## config.mk

```make
export PLATFORM = ihp-sg13g2
export DESIGN_NAME = inst_fetch
export DESIGN_NICKNAME = d
export VERILOG_FILES = /design/src/rtl/inst_fetch_pkg.sv /design/src/rtl/inst_fetch_branch_predictor.sv /design/src/rtl/inst_fetch.sv
export SDC_FILE = /design/constraint.sdc
export NUM_CORES = 1
export LEC_CHECK = 0
export ABC_AREA = 1
export BUFFER_PORTS_ARGS = -buffer_cell sg13g2_buf_2
export CAP_MARGIN = 20
export CORE_MARGIN = 20
export CORE_UTILIZATION = 57
export DETAILED_ROUTE_END_ITERATION = 8
export PLACE_DENSITY = 0.81
export SETUP_SLACK_MARGIN = 0.1
export SLEW_MARGIN = 20
export SYNTH_ARGS = -nofsm -noshare
export SYNTH_HDL_FRONTEND = slang
export SYNTH_SLANG_ARGS = --single-unit
```

## constraint.sdc

```tcl
create_clock -name clk -period 8.7 [get_ports clk]
set_input_delay 1.74 -clock clk [delete_from_list [all_inputs] [get_ports clk]]
set_output_delay 1.74 -clock clk [all_outputs]
set_load 0.02 [all_outputs]
```

## src/rtl/inst_fetch_pkg.sv

```systemverilog
// Shared widths, opcodes and helpers for the fetch stage.
// Opcodes follow the MIPS-style encoding in inst[31:26].
package inst_fetch_pkg;

  localparam int WORD_W = 32;
  localparam int REG_W  = 5;

  localparam logic [5:0] OP_REGIMM = 6'd1;
  localparam logic [5:0] OP_BEQ    = 6'd4;
  localparam logic [5:0] OP_BNE    = 6'd5;
  localparam logic [5:0] OP_BLEZ   = 6'd6;
  localparam logic [5:0] OP_BGTZ   = 6'd7;

  localparam logic [WORD_W-1:0] BUBBLE = '0;

  function automatic logic is_cond_branch(
    input logic [5:0] op
  );
    logic r;
    r = 1'b0;
    unique case (1'b1)
      op == OP_REGIMM: r = 1'b1;
      op == OP_BEQ:    r = 1'b1;
      op == OP_BNE:    r = 1'b1;
      op == OP_BLEZ:   r = 1'b1;
      op == OP_BGTZ:   r = 1'b1;
      default:         r = 1'b0;
    endcase
    return r;
  endfunction

endpackage

```

## src/rtl/inst_fetch_branch_predictor.sv

```systemverilog
// Branch history table of 2-bit saturating counters.
// Reads see the pre-update value of a same-cycle write.
module branch_predictor #(
  parameter int BHT_BITS = 4
) (
  input  logic                clk,
  input  logic                rst,
  input  logic [BHT_BITS-1:0] rd_idx,
  output logic [1:0]          rd_cnt,
  input  logic                upd_en,
  input  logic [BHT_BITS-1:0] upd_idx,
  input  logic                upd_taken
);

  localparam int N = 1 << BHT_BITS;

  logic [1:0] bht [N];

  assign rd_cnt = bht[rd_idx];

  always_ff @(posedge clk) begin
    if (rst) begin
      for (int i = 0; i < N; i++)
        bht[i] <= 2'b01;
    end else if (upd_en) begin
      if (upd_taken) begin
        if (bht[upd_idx] != 2'b11)
          bht[upd_idx] <= bht[upd_idx] + 2'b01;
      end else begin
        if (bht[upd_idx] != 2'b00)
          bht[upd_idx] <= bht[upd_idx] - 2'b01;
      end
    end
  end

endmodule

```

## src/rtl/inst_fetch.sv

```systemverilog
// Fetch stage: PC selection, branch prediction and IF/ID register.
// Execute-stage redirects outrank decode stalls and jumps.
module inst_fetch
  import inst_fetch_pkg::*;
#(
  parameter int          BHT_BITS = 4,
  parameter logic [31:0] RESET_PC = 32'h0000_0000
) (
  input  logic              clk,
  input  logic              rst,
  output logic [WORD_W-1:0] imem_addr,
  input  logic [WORD_W-1:0] imem_data,
  input  logic              stall,
  input  logic              force_jump,
  input  logic [WORD_W-1:0] next_pc,
  input  logic              ex_branch_valid,
  input  logic              ex_branch_actual,
  input  logic              ex_branch_pred,
  input  logic [WORD_W-1:0] ex_pc,
  input  logic [WORD_W-1:0] ex_branch_pc,
  output logic [WORD_W-1:0] inst,
  output logic [WORD_W-1:0] if_pc,
  output logic              if_branch_taken
);

  logic [WORD_W-1:0] pc;
  logic [WORD_W-1:0] pc_plus4;
  logic [WORD_W-1:0] imm_ext;
  logic [WORD_W-1:0] target;
  logic [WORD_W-1:0] redirect;
  logic [1:0]        rd_cnt;
  logic              pred_taken;
  logic              mispredict;

  assign imem_addr = pc;
  assign pc_plus4  = pc + 32'd4;
  assign imm_ext   = {{14{imem_data[15]}},
                      imem_data[15:0], 2'b00};
  assign target    = pc_plus4 + imm_ext;

  assign pred_taken =
    is_cond_branch(imem_data[31:26]) &&
    (rd_cnt >= 2'd2);

  assign mispredict = ex_branch_valid &&
    (ex_branch_actual != ex_branch_pred);

  assign redirect = ex_branch_actual ?
    ex_branch_pc : ex_pc + 32'd4;

  branch_predictor #(
    .BHT_BITS(BHT_BITS)
  ) u_bp (
    .clk      (clk),
    .rst      (rst),
    .rd_idx   (pc[BHT_BITS+1:2]),
    .rd_cnt   (rd_cnt),
    .upd_en   (ex_branch_valid),
    .upd_idx  (ex_pc[BHT_BITS+1:2]),
    .upd_taken(ex_branch_actual)
  );

  always_ff @(posedge clk) begin
    if (rst) begin
      pc <= RESET_PC;
    end else if (mispredict) begin
      pc <= redirect;
    end else if (stall) begin
      pc <= pc;
    end else if (force_jump) begin
      pc <= next_pc;
    end else if (pred_taken) begin
      pc <= target;
    end else begin
      pc <= pc_plus4;
    end
  end

  always_ff @(posedge clk) begin
    if (rst || mispredict ||
        (force_jump && !stall)) begin
      inst            <= BUBBLE;
      if_pc           <= '0;
      if_branch_taken <= 1'b0;
    end else if (!stall) begin
      inst            <= imem_data;
      if_pc           <= pc;
      if_branch_taken <= pred_taken;
    end
  end

endmodule

```

[Word level (Yosys, flattened, before mapping)]
Memory sizes are Yosys's and may differ from the RTL's. A register that Yosys moved wholly into a read port is not among the register bits.
Index checks and enable logic that the tools add are counted.
Cells by class
  reduce and logical (&&, ||, !) cells: 9
  muxes and demuxes: 24
  equality and inequality tests: 8
  add/sub/neg operators: 5
  bitwise logic cells: 1
  order comparisons: 1
Operators with widths (number)
  32-bit 2-to-1 mux: 5
  32-bit by 3-bit adder with 32-bit output, second input constant: 2
  32-bit adder: 1
  6-bit by 3-bit equality test with 1-bit output, second input constant: 4
  1-bit 2-to-1 mux: 14
  4-bit 2-to-1 mux: 3
  6-bit by 1-bit equality test with 1-bit output, second input constant: 1
  5-bit OR reduction: 1
  2-bit 2-to-1 mux: 2
  1-bit logical AND: 3
  2-bit by 1-bit adder with 2-bit output, second input constant: 1
  2-bit greater-or-equal comparator, second input constant: 1
  1-bit logical OR: 2
  2-bit by 1-bit inequality test with 1-bit output, second input constant: 1
  2-bit inequality test, second input constant: 1
  2-bit nonzero test: 1
  2-bit OR reduction: 1
  2-bit by 1-bit subtractor with 2-bit output, second input constant: 1
  1-bit zero test: 1
  1-bit inequality test: 1
  1-bit bitwise OR: 1
Storage, ports and cells
  bits in writable memories: 32
  output and inout bits: 97
  register bits after elaboration: 97
  memories: 1
Memory list
  u_bp.bht: depth 16, bits a word 2, rd ports 2, clocked after memory_dff 1, write ports 16, line inst_fetch_branch_predictor.sv:17  | logic [1:0] bht [N];

[Depth between registers and ports, before layout]
Gate-level depths: netlist (run 1).
  depth after elaboration: 10
  mapped depth: 41
  gate-level depth less buffers: 39

[Modules after synthesis]
From an unflattened synthesis (run 1), not the netlist that was laid out.
Second synthesis, totals
  cell total of the unflattened synthesis: 1472
  area total of the unflattened synthesis: 17591.9 sq um
By module, submodules not included
  inst_fetch: cells each 1086, sequential area each 4751.9 sq um, times used 1, area each 13063.2 sq um
  branch_predictor: cells each 386, sequential area each 1567.6 sq um, times used 1, area each 4528.7 sq um

[Least setup slack after synthesis (run 1)]
No wires, ideal clock.
  path kind: input to register
  from: input ex_pc[2]
  to: register pc[31] (netlist: imem_addr[31])
  arrival time: 4.466 ns
  cell stages on the path: 35
  setup slack: 4.110 ns
  buffers on the path: 0
  cells stage by stage: nand2_2 nor2_2 inv_1 nor2b_1 nand2_1 inv_2 nand2_2 nor2b_1 nand2_2 inv_1 nand2_1 nor2_1 nand3_1 nor2b_2 nand2_1 nor2b_1 and2_1 nand3_1 nor2_1 nand2_1 nor2b_1 inv_1 nor2_2 and2_1 nand2_2 nor2_1 inv_1 nor2_2 and2_1 inv_1 nor2_2 xnor2_1 a21oi_1 a221oi_1 a21oi_2
Between the ends
  word-level cells in the longest chain between the ends: 3
RTL lines
  start, declared: line inst_fetch.sv:19  | input logic [WORD_W-1:0] ex_pc,
  32-bit by 3-bit adder with 32-bit output: line inst_fetch.sv:49  | ex_branch_pc : ex_pc + 32'd4;
  32-bit 2-to-1 mux: line inst_fetch.sv:48  | assign redirect = ex_branch_actual ?
  32-bit 2-to-1 mux: line inst_fetch.sv:66  | end else if (mispredict) begin
  end signal, assigned: line inst_fetch.sv:67  | pc <= redirect;
  end signal, assigned: line inst_fetch.sv:69  | pc <= pc;
  end signal, assigned: line inst_fetch.sv:71  | pc <= next_pc;
  end, declared: line inst_fetch.sv:26  | logic [WORD_W-1:0] pc;
Every way passes these cells.
A chain may end at the register's enable or synchronous reset.

[Final worst setup path (run 1)]
  from: input ex_pc[3]
  to: register pc[31] (netlist: imem_addr[31])
The elaborated chain is that of the path after synthesis.

==> run_results.csv, run 1 <==
group,metric,value,unit
status,status,"finished with violations",
status,failed_checks,"max-fanout violations",
power_and_ir_drop,power.total,1.90,mW
global_routing,grt_usage,0.127,
die,ios,232,
die,rows,44,
timing,final.setup.worst_slack,3980,ps
die,dieArea,44200,um2
die,die_x,210,um
routing,vias,9745,
clocking,hold_buffers,0,
worst_setup_path,cp-start-kind,"primary input",
yosys,yosysTopAreaCell,"dfrbpq_1",
finish,num_antenna_cells,0,
clocking,cts_tree,"built",
place,dp_hpwl,35.0,mm
routing,drc,0,
routing,drt_iter0_drc,649,
routing,antenna_left,0,
worst_setup_path,cp.required,8940,ps
die,start_util,0.585,
clocking,numCtsBuffers,49,
clocking,post_cts.repair.setup_buffers,0,
yosys,yosysWarnings,1,
clocking,post_cts_resized,0,
yosys,synth.area.top_cells,"dfrbpq_1, a21oi_1, nor2_1",
yosys,synth_area,16500,um2
worst_hold_path,hold_class,"flop to flop",
global_routing,overflow,0,
worst_setup_path,rrSetupSlack,4800,ps
yosys,ys_ff_latch,133,
finish,stdcell_count,1700,
routing,wire_per_inst,25.1,um
power_and_ir_drop,ir_worst_vdd,3.42,mV
timing,slew_headroom,0.853,
timing,min_period,4720,ps
yosys,synth_top_cell_area_share,0.394,
worst_setup_path,crit_family,"simple AND/OR/NAND/NOR gates",
clocking,htreeDepth,5,
clocking,clk_pin_slew,30,ps
place,pre_cts_slack,3670,ps
finish,fin_nets,1832,
place,dp.cells,1646,
place,gp_congestion,0.616,
worst_setup_path,setup.worst_path.class,"primary input to flop",
die,num_tap_cells,0,
clocking,cts.sinks,133,
worst_setup_path,cp.arrival,4960,ps
timing,fmax,212,MHz
worst_setup_path,critPathBufInv,7,
finish,area_growth,27.0,%
die,die_h,210,um
timing,rsz0062_at_grt,"no",
clocking,cts_max_path_buffers,3,
timing,drv_fanout,1,
worst_setup_path,crit_path_top_delay_cell,"nand3_1",
timing,fin_crit_sh,0.542,
yosys,seq_area_frac_synth,0.394,
routing,vias_per_cell,5.73,
yosys,ys_types,35,
routing,dr_wl_metal3,17.9,mm
power_and_ir_drop,powerDensity,90.5,nW/um2
timing,worst_pin_slew,370,ps
global_routing,grt_pass1_wl,64.3,mm
power_and_ir_drop,leakagePower,577,nW
timing,whs,297,ps
yosys,synthFlopType,"dfrbpq_1",
global_routing,grt_max_degree,17,
clocking,insertion_delay,370,ps
worst_setup_path,cp-end-kind,"flop",
routing,routed_wl,42.6,mm
run,maxCapViolCount,0,
finish,layout-drive-gt1-share,0.189,
timing,maxSlewViolCount,0,
yosys,yosysMostFrequentCell,"nor2_1",
timing,hold_viol_final,0,
yosys,synth_commonest_cells,"nor2_1, a21oi_1, nand2_1",
routing,drt-metal2-wl,22.4,mm
place,place.port_buffers,231,
global_routing,antenna_found_initial,0,
worst_setup_path,crit_path_max_fanout,5,
worst_setup_path,slowest_delay,150,ps
global_routing,grt_pass1_vias,9214,
worst_setup_path,crit_path_frequent_cell,"inv_1",
clocking,root_buffer,"buf_8",
yosys,synthCells,1262,
timing,setup_violations,0,
yosys,syn_area_per_cell,13.1,um2
routing,wl_metal4,2.38,mm
routing,first_pass_iters,5,
timing,setup_tns,0,ps
die,core,28300,um2
timing,skew,13.3,ps
## state kept, by name, indices dropped and copies added, names as in the netlist, named ones only
signal and cells:
if_branch_taken 1, if_pc 32, imem_addr 32, inst 32
u_bp.bht 32
## power by group
group | internal, mW | switching [mW] | total (mW)
logic | 0.0912 | 0.160 | 0.251
clock network | 0.546 | 0.233 | 0.779
registers | 0.853 | 0.0169 | 0.870
total | 1.49 | 0.409 | 1.90
## metrics by stage
step | area, um2 | util
2_1_floorplan | 17500 | -
3_3_place_gp | 19500 | 0.689
3_5_place_dp | 19500 | 0.689
4_1_cts | 21000 | 0.743
5_1_grt | 21000 | 0.743
6_report | 21000 | 0.743
## cells by family after synthesis
family                 count (synthesis)  share of synthesized area
AO/OA/AOI/OAI                        345                      0.205
XOR/XNOR                              75                     0.0658
multiplexers                           3                    0.00329
buffers and inverters                216                     0.0951
AND/OR/NAND/NOR                      489                      0.236
other                                  1                   0.000439
flip-flops                           133                      0.394
## final timing paths
kind	startpoint	endpoint	cells past startpoint
setup / recovery	ex_pc[3]	imem_addr[31]$_SDFFE_PP0P_	36
hold reg to reg	u_bp.bht[8][0]$_SDFFCE_PN1P_	u_bp.bht[8][0]$_SDFFCE_PN1P_	2
hold / removal	u_bp.bht[8][0]$_SDFFCE_PN1P_	u_bp.bht[8][0]$_SDFFCE_PN1P_	2
setup reg to reg	imem_addr[2]$_SDFFE_PP0P_	imem_addr[31]$_SDFFE_PP0P_	31
## placed cells by master, fill, tap and decap left out, types with 9 or more instances in the layout
| cell | count |
|---|---|
| xnor2_1 | 62 |
| dfrbpq_1 | 133 |
| nor2_1 | 198 |
| a21oi_1 | 172 |
| nor2b_1 | 11 |
| buf_8 | 33 |
| nor2_2 | 18 |
| and2_1 | 16 |
| xor2_1 | 13 |
| o21ai_1 | 93 |
| nor3_1 | 9 |
| tiehi | 133 |
| nand2_1 | 156 |
| nand2_2 | 14 |
| a21o_1 | 13 |
| buf_16 | 16 |
| buf_1 | 88 |
| a221oi_1 | 25 |
| nand3_1 | 38 |
| nand2b_1 | 16 |
| inv_1 | 150 |
| buf_2 | 231 |
| a22oi_1 | 41 |
## tightest hold or removal path, cell delays in order, from the launching register on
cell      delay (ps)
dfrbpq_1         180
inv_1             30
a22oi_1           50
## cell type report
class	count	area (um2)
clock buffers	49	1500
clock inverters	5	27.2
fillers	1366	7250
inverters	149	822
multi-input cells	912	8440
flip-flops and latches	133	6520
tie cells	133	965
repair buffers	319	2730
## routing by layer
metal | GRT usage | share of wire
Metal5 | 0 | 0
Metal4 | 0.00429 | 0.056
Metal3 | 0.186 | 0.42
Metal2 | 0.337 | 0.53
Power figures use the tool's default switching activity.
==> run 2: changes to the inputs <==
--- a/config.mk
+++ b/config.mk
@@ -9,9 +9,9 @@
 export BUFFER_PORTS_ARGS = -buffer_cell sg13g2_buf_2
 export CAP_MARGIN = 20
 export CORE_MARGIN = 20
-export CORE_UTILIZATION = 57
+export CORE_UTILIZATION = 51
 export DETAILED_ROUTE_END_ITERATION = 8
-export PLACE_DENSITY = 0.81
+export PLACE_DENSITY = 0.76
 export SETUP_SLACK_MARGIN = 0.1
 export SLEW_MARGIN = 20
 export SYNTH_ARGS = -nofsm -noshare
==> constraint.sdc (replaced) <==
create_clock -name clk -period 4.1 [get_ports clk]
set_input_delay 0.82 -clock clk [delete_from_list [all_inputs] [get_ports clk]]
set_output_delay 0.82 -clock clk [all_outputs]
set_load 0.02 [all_outputs]
==> run_results.csv, run 2 (synthesized netlist as in run 1, its figures left out) <==
group,metric,value,unit
timing,maxSlewViolCount,0,
routing,first_pass_iters,5,
place,dp_hpwl,36.1,mm
global_routing,antenna_found_initial,0,
clocking,clk_pin_slew,30,ps
place,dp.cells,1651,
power_and_ir_drop,power_frac_seq,0.459,
worst_setup_path,critPathBufInv,3,
routing,antenna_left,0,
worst_setup_path,crit_path_max_fanout,6,
timing,fin_crit_sh,0.878,
global_routing,grt_pass1_vias,9507,
global_routing,grt_max_degree,17,
die,ios,232,
routing,wire_per_inst,25.4,um
global_routing,grt_usage,0.118,
clocking,cts_max_path_buffers,3,
worst_setup_path,slowest_delay,250,ps
routing,vias_per_cell,5.68,
finish,final_cell_mix,"buf_2, nor2_1, a21oi_1",
die,core,31200,um2
finish,fin_nets,1839,
die,die_h,220,um
die,dieArea,48400,um2
timing,drv_fanout,1,
power_and_ir_drop,swShare,0.213,
timing,skew,30.5,ps
timing,slew_headroom,0.861,
status,failed_checks,"max-fanout violations",
finish,finalInstanceArea,21100,um2
clocking,insertion_delay,380,ps
die,num_tap_cells,0,
place,dpl_cell_area,19500,um2
run,maxCapViolCount,0,
finish,layout-drive-gt1-share,0.192,
timing,rsz0062_at_grt,"no",
worst_setup_path,crit_path_frequent_cell,"nor2_2",
die,rows,46,
die,start_util,0.530,
finish,final_common_cell,"buf_2",
timing,worst_pin_slew,350,ps
clocking,cts.sinks,133,
worst_setup_path,crit_path_top_delay_cell,"dfrbpq_1",
clocking,htreeDepth,5,
power_and_ir_drop,ir_worst_vdd,4.80,mV
power_and_ir_drop,p_switching,858,uW
finish,area_growth,27.5,%
worst_setup_path,cp-end-kind,"flop",
timing,fmax,278,MHz
status,status,"finished with violations",
worst_setup_path,setup.worst_path.class,"flop to flop",
power_and_ir_drop,clkPwrFrac,0.408,
place,gp_congestion,0.586,
worst_setup_path,cp.required,4330,ps
routing,drt_iter0_drc,539,
timing,hold_viol_final,0,
timing,setup_tns,0,ps
finish,n_fill_cell,1662,
worst_setup_path,cp.arrival,3830,ps
worst_setup_path,cp-start-kind,"flop",
finish,num_antenna_cells,0,
worst_setup_path,crit_family,"simple AND/OR/NAND/NOR gates",
routing,routed_wl,43.4,mm
power_and_ir_drop,leakagePower,743,nW
worst_hold_path,hold_class,"flop to flop",
global_routing,overflow,0,
finish,stdcell_count,1707,
routing,drc,0,
timing,min_period,3600,ps
power_and_ir_drop,p_int,3.17,mW
clocking,cts_tree,"built",
power_and_ir_drop,power_frac_comb,0.133,
die,die_x,220,um
global_routing,grt_pass1_wl,65.5,mm
clocking,numCtsBuffers,49,
clocking,hold_buffers,0,
power_and_ir_drop,powerDensity,191,nW/um2
timing,setup_violations,0,
clocking,root_buffer,"buf_8",
routing,vias,9696,
place,place.port_buffers,231,
run 2: changes by cell type in the layout (fill, tap and decap cells not counted):
cell | previous run | this run
nor2b_1 | 11 | 8
buf_1 | 88 | 95
nor2_2 | 18 | 20
dfrbpq_2 | 0 | 1
dfrbpq_1 | 133 | 132
nor2b_2 | 1 | 4
nor2_1 | 198 | 196
nand2_2 | 14 | 15
nand2_1 | 156 | 155
run 2: worst paths after layout:
kind,slack [ps],startpoint,depth (start not counted),endpoint
max,500,imem_addr[3]$_SDFFE_PP0P_,33,imem_addr[30]$_SDFFE_PP0P_
min,300,u_bp.bht[9][0]$_SDFFCE_PN1P_,2,u_bp.bht[9][0]$_SDFFCE_PN1P_
max reg2reg,500,imem_addr[3]$_SDFFE_PP0P_,33,imem_addr[30]$_SDFFE_PP0P_
min reg2reg,300,u_bp.bht[9][0]$_SDFFCE_PN1P_,2,u_bp.bht[9][0]$_SDFFCE_PN1P_
run 2: through the flow:
step                      power [mW]  setup slack, ps  utilization  hold slack, ps
after floorplan                 2.20              430            -             269
after global placement          2.37              130        0.625             289
after detailed placement        2.38            0.547        0.625             295
after CTS                       4.03              376        0.674             302
after global routing            4.18              101        0.675             318
final                           4.02              502        0.675             302
run 2: power groups by stage:
| stage | Clock, mW | Sequential (mW) | Combinational (mW) |
|---|---|---|---|
| 6_report | 1.64 | 1.85 | 0.534 |
| 5_1_grt | 1.73 | 1.85 | 0.591 |
| 4_1_cts | 1.66 | 1.85 | 0.527 |
| 3_5_place_dp | 0 | 1.86 | 0.524 |
| 3_3_place_gp | 0 | 1.86 | 0.514 |
| 2_1_floorplan | 0 | 1.88 | 0.323 |
run 2: per-layer routing:
metal   wire length [um]  share of wire  vias up  GRT usage
Metal1                 -              -     5014          -
Metal2             22500           0.52     4336      0.298
Metal3             18500           0.42      339      0.181
Metal4              2410          0.056        7    0.00925
Metal5                48         0.0011        -          0
run 2: worst reg2reg max path, delay by kind of cell (launching register included):
family | cells | stage delay [ps]
xor+xnor | 3 | 420
flops | 1 | 250
buf+inv | 3 | 240
compound gates | 2 | 210
simple gates | 25 | 2360
run 2: final cells by class:
cell class | count | area (um2) | share of cell area
repair buffers | 326 | 2790 | 0.132
clock inverters | 5 | 27.2 | 0.00129
multi-input cells | 912 | 8460 | 0.401
flip-flops and latches | 133 | 6520 | 0.309
tie cells | 133 | 965 | 0.0458
clock buffers | 49 | 1500 | 0.0713
inverters | 149 | 822 | 0.0390
run 2: what timing repair did:
action | in CTS | in global routing
setup endpoints to repair | 0 | 2
setup buffers | 0 | 2
resized for setup | 0 | 7
==> run 3: changes to the inputs <==
--- a/config.mk
+++ b/config.mk
@@ -9,9 +9,9 @@
 export BUFFER_PORTS_ARGS = -buffer_cell sg13g2_buf_2
 export CAP_MARGIN = 20
 export CORE_MARGIN = 20
-export CORE_UTILIZATION = 51
+export CORE_UTILIZATION = 56
 export DETAILED_ROUTE_END_ITERATION = 8
-export PLACE_DENSITY = 0.76
+export PLACE_DENSITY = 0.8
 export SETUP_SLACK_MARGIN = 0.1
 export SLEW_MARGIN = 20
 export SYNTH_ARGS = -nofsm -noshare
==> constraint.sdc (replaced) <==
create_clock -name clk -period 3.56 [get_ports clk]
set_input_delay 0.712 -clock clk [delete_from_list [all_inputs] [get_ports clk]]
set_output_delay 0.712 -clock clk [all_outputs]
set_load 0.02 [all_outputs]
==> run_results.csv, run 3 (synthesized netlist as in run 1, its figures left out) <==
group,metric,value,unit
die,core,28500,um2
routing,vias_per_cell,5.73,
routing,drt-metal2-wl,22.6,mm
clocking,clk_pin_slew,30,ps
clocking,cts_max_path_buffers,3,
worst_setup_path,cp.arrival,3580,ps
worst_hold_path,hold_class,"flop to flop",
place,place.port_buffers,231,
routing,wire_per_inst,25.0,um
global_routing,grt_pass1_vias,9563,
worst_setup_path,slowest_delay,190,ps
finish,num_antenna_cells,0,
timing,slew_headroom,0.875,
finish,final_common_cell,"buf_2",
global_routing,antenna_found_initial,0,
routing,vias,10000,
worst_hold_path,hold_start,"u_bp.bht[2][0]$_SDFFCE_PN1P_",
timing,fmax,299,MHz
global_routing,grt_usage,0.127,
power_and_ir_drop,leakagePower,564,nW
timing,hold_viol_final,0,
finish,final_cell_mix,"buf_2, nor2_1, a21oi_1",
worst_setup_path,crit_path_frequent_cell,"nor2_2",
routing,drt_iter0_drc,625,
place,gp_congestion,0.600,
timing,maxSlewViolCount,0,
place,dp_hpwl,35.6,mm
finish,fin_nets,1877,
worst_setup_path,crit_path_top_delay_cell,"dfrbpq_2",
global_routing,overflow,0,
worst_setup_path,crit_family,"simple AND/OR/NAND/NOR gates",
clocking,root_buffer,"buf_8",
timing,whs,296,ps
timing,setup_tns,0,ps
routing,drc,0,
status,failed_checks,"max-fanout violations",
die,start_util,0.580,
timing,worst_pin_slew,313,ps
clocking,numCtsBuffers,49,
routing,dr_wl_metal3,17.8,mm
die,die_x,212,um
status,status,"finished with violations",
worst_setup_path,cp-start-kind,"flop",
clocking,cts_tree,"built",
timing,drv_fanout,1,
global_routing,grt_pass1_wl,65.5,mm
worst_setup_path,crit_path_max_fanout,4,
timing,min_period,3340,ps
timing,skew,9.30,ps
die,rows,44,
finish,area_growth,29.4,%
die,die_h,212,um
routing,antenna_left,0,
run,maxCapViolCount,0,
clocking,cts.sinks,133,
clocking,insertion_delay,370,ps
clocking,htreeDepth,5,
die,num_tap_cells,0,
place,dp.cells,1660,
power_and_ir_drop,powerDensity,217,nW/um2
worst_setup_path,cp-end-kind,"flop",
timing,setup_violations,0,
power_and_ir_drop,power.total,4.65,mW
routing,wl_metal4,3.18,mm
power_and_ir_drop,ir_worst_vdd,3.19,mV
timing,fin_crit_sh,0.938,
die,ios,232,
routing,first_pass_iters,4,
global_routing,grt_max_degree,17,
worst_setup_path,critPathBufInv,1,
finish,layout-drive-gt1-share,0.194,
routing,routed_wl,43.6,mm
worst_setup_path,critPathLaunch,"imem_addr[4]$_SDFFE_PP0P_",
finish,stdcell_count,1745,
timing,rsz0062_at_grt,"yes",
worst_setup_path,cp.required,3800,ps
worst_setup_path,setup.worst_path.class,"flop to flop",
die,dieArea,44900,um2
worst_setup_path,r2r_start,"imem_addr[4]$_SDFFE_PP0P_",
[run 3: layout make-up]
| cell class | count | area, um2 |
|---|---|---|
| multi-input combinational | 912 | 8490 |
| fill | 1397 | 7100 |
| sequential | 133 | 6520 |
| clock inverter | 5 | 27.2 |
| inverter | 149 | 824 |
| timing repair buffer | 364 | 3070 |
| clock buffer | 49 | 1500 |
| tie | 133 | 965 |
[run 3: path summary, 6_finish.rpt]
kind	endpoint	slack [ps]	cells after the start
max	imem_addr[30]$_SDFFE_PP0P_	220	32
max reg2reg	imem_addr[30]$_SDFFE_PP0P_	220	32
min	u_bp.bht[2][0]$_SDFFCE_PN1P_	300	2
min reg2reg	u_bp.bht[2][0]$_SDFFCE_PN1P_	300	2
[run 3: metrics by stage]
step                setup slack (ps)  area [um2]   util
CTS                              137       21100  0.742
floorplan                        105       17500      -
global placement               -34.8       19600  0.688
detailed placement              -228       19600  0.688
global route                   -44.9       21400  0.751
finish                           220       21400  0.751
[run 3: timing repair]
action                                  CTS  global route
endpoints found under the setup margin    2             5
resized for setup                         0            12
pin swaps                                 0            25
gates cloned                              0             0
hold buffers                              0             0
setup buffers                             2            29
[run 3: layer usage]
metal | track usage | share of wire | up-vias
Metal5 | 0 | 0.00014 | -
Metal1 | - | - | 5085
Metal3 | 0.186 | 0.41 | 457
Metal4 | 0.00888 | 0.073 | 4
Metal2 | 0.333 | 0.52 | 4454
[run 3: where the power goes]
part,switching (mW),internal [mW]
Clock,0.564,1.33
Combinational,0.397,0.232
Sequential,0.0385,2.09
[run 3: worst min-delay path, delay by kind of cell, from the launching register on]
family | cells | cell delay [ps]
flip-flops | 1 | 170
AO/OA/AOI/OAI | 1 | 50
buffers and inverters | 1 | 40
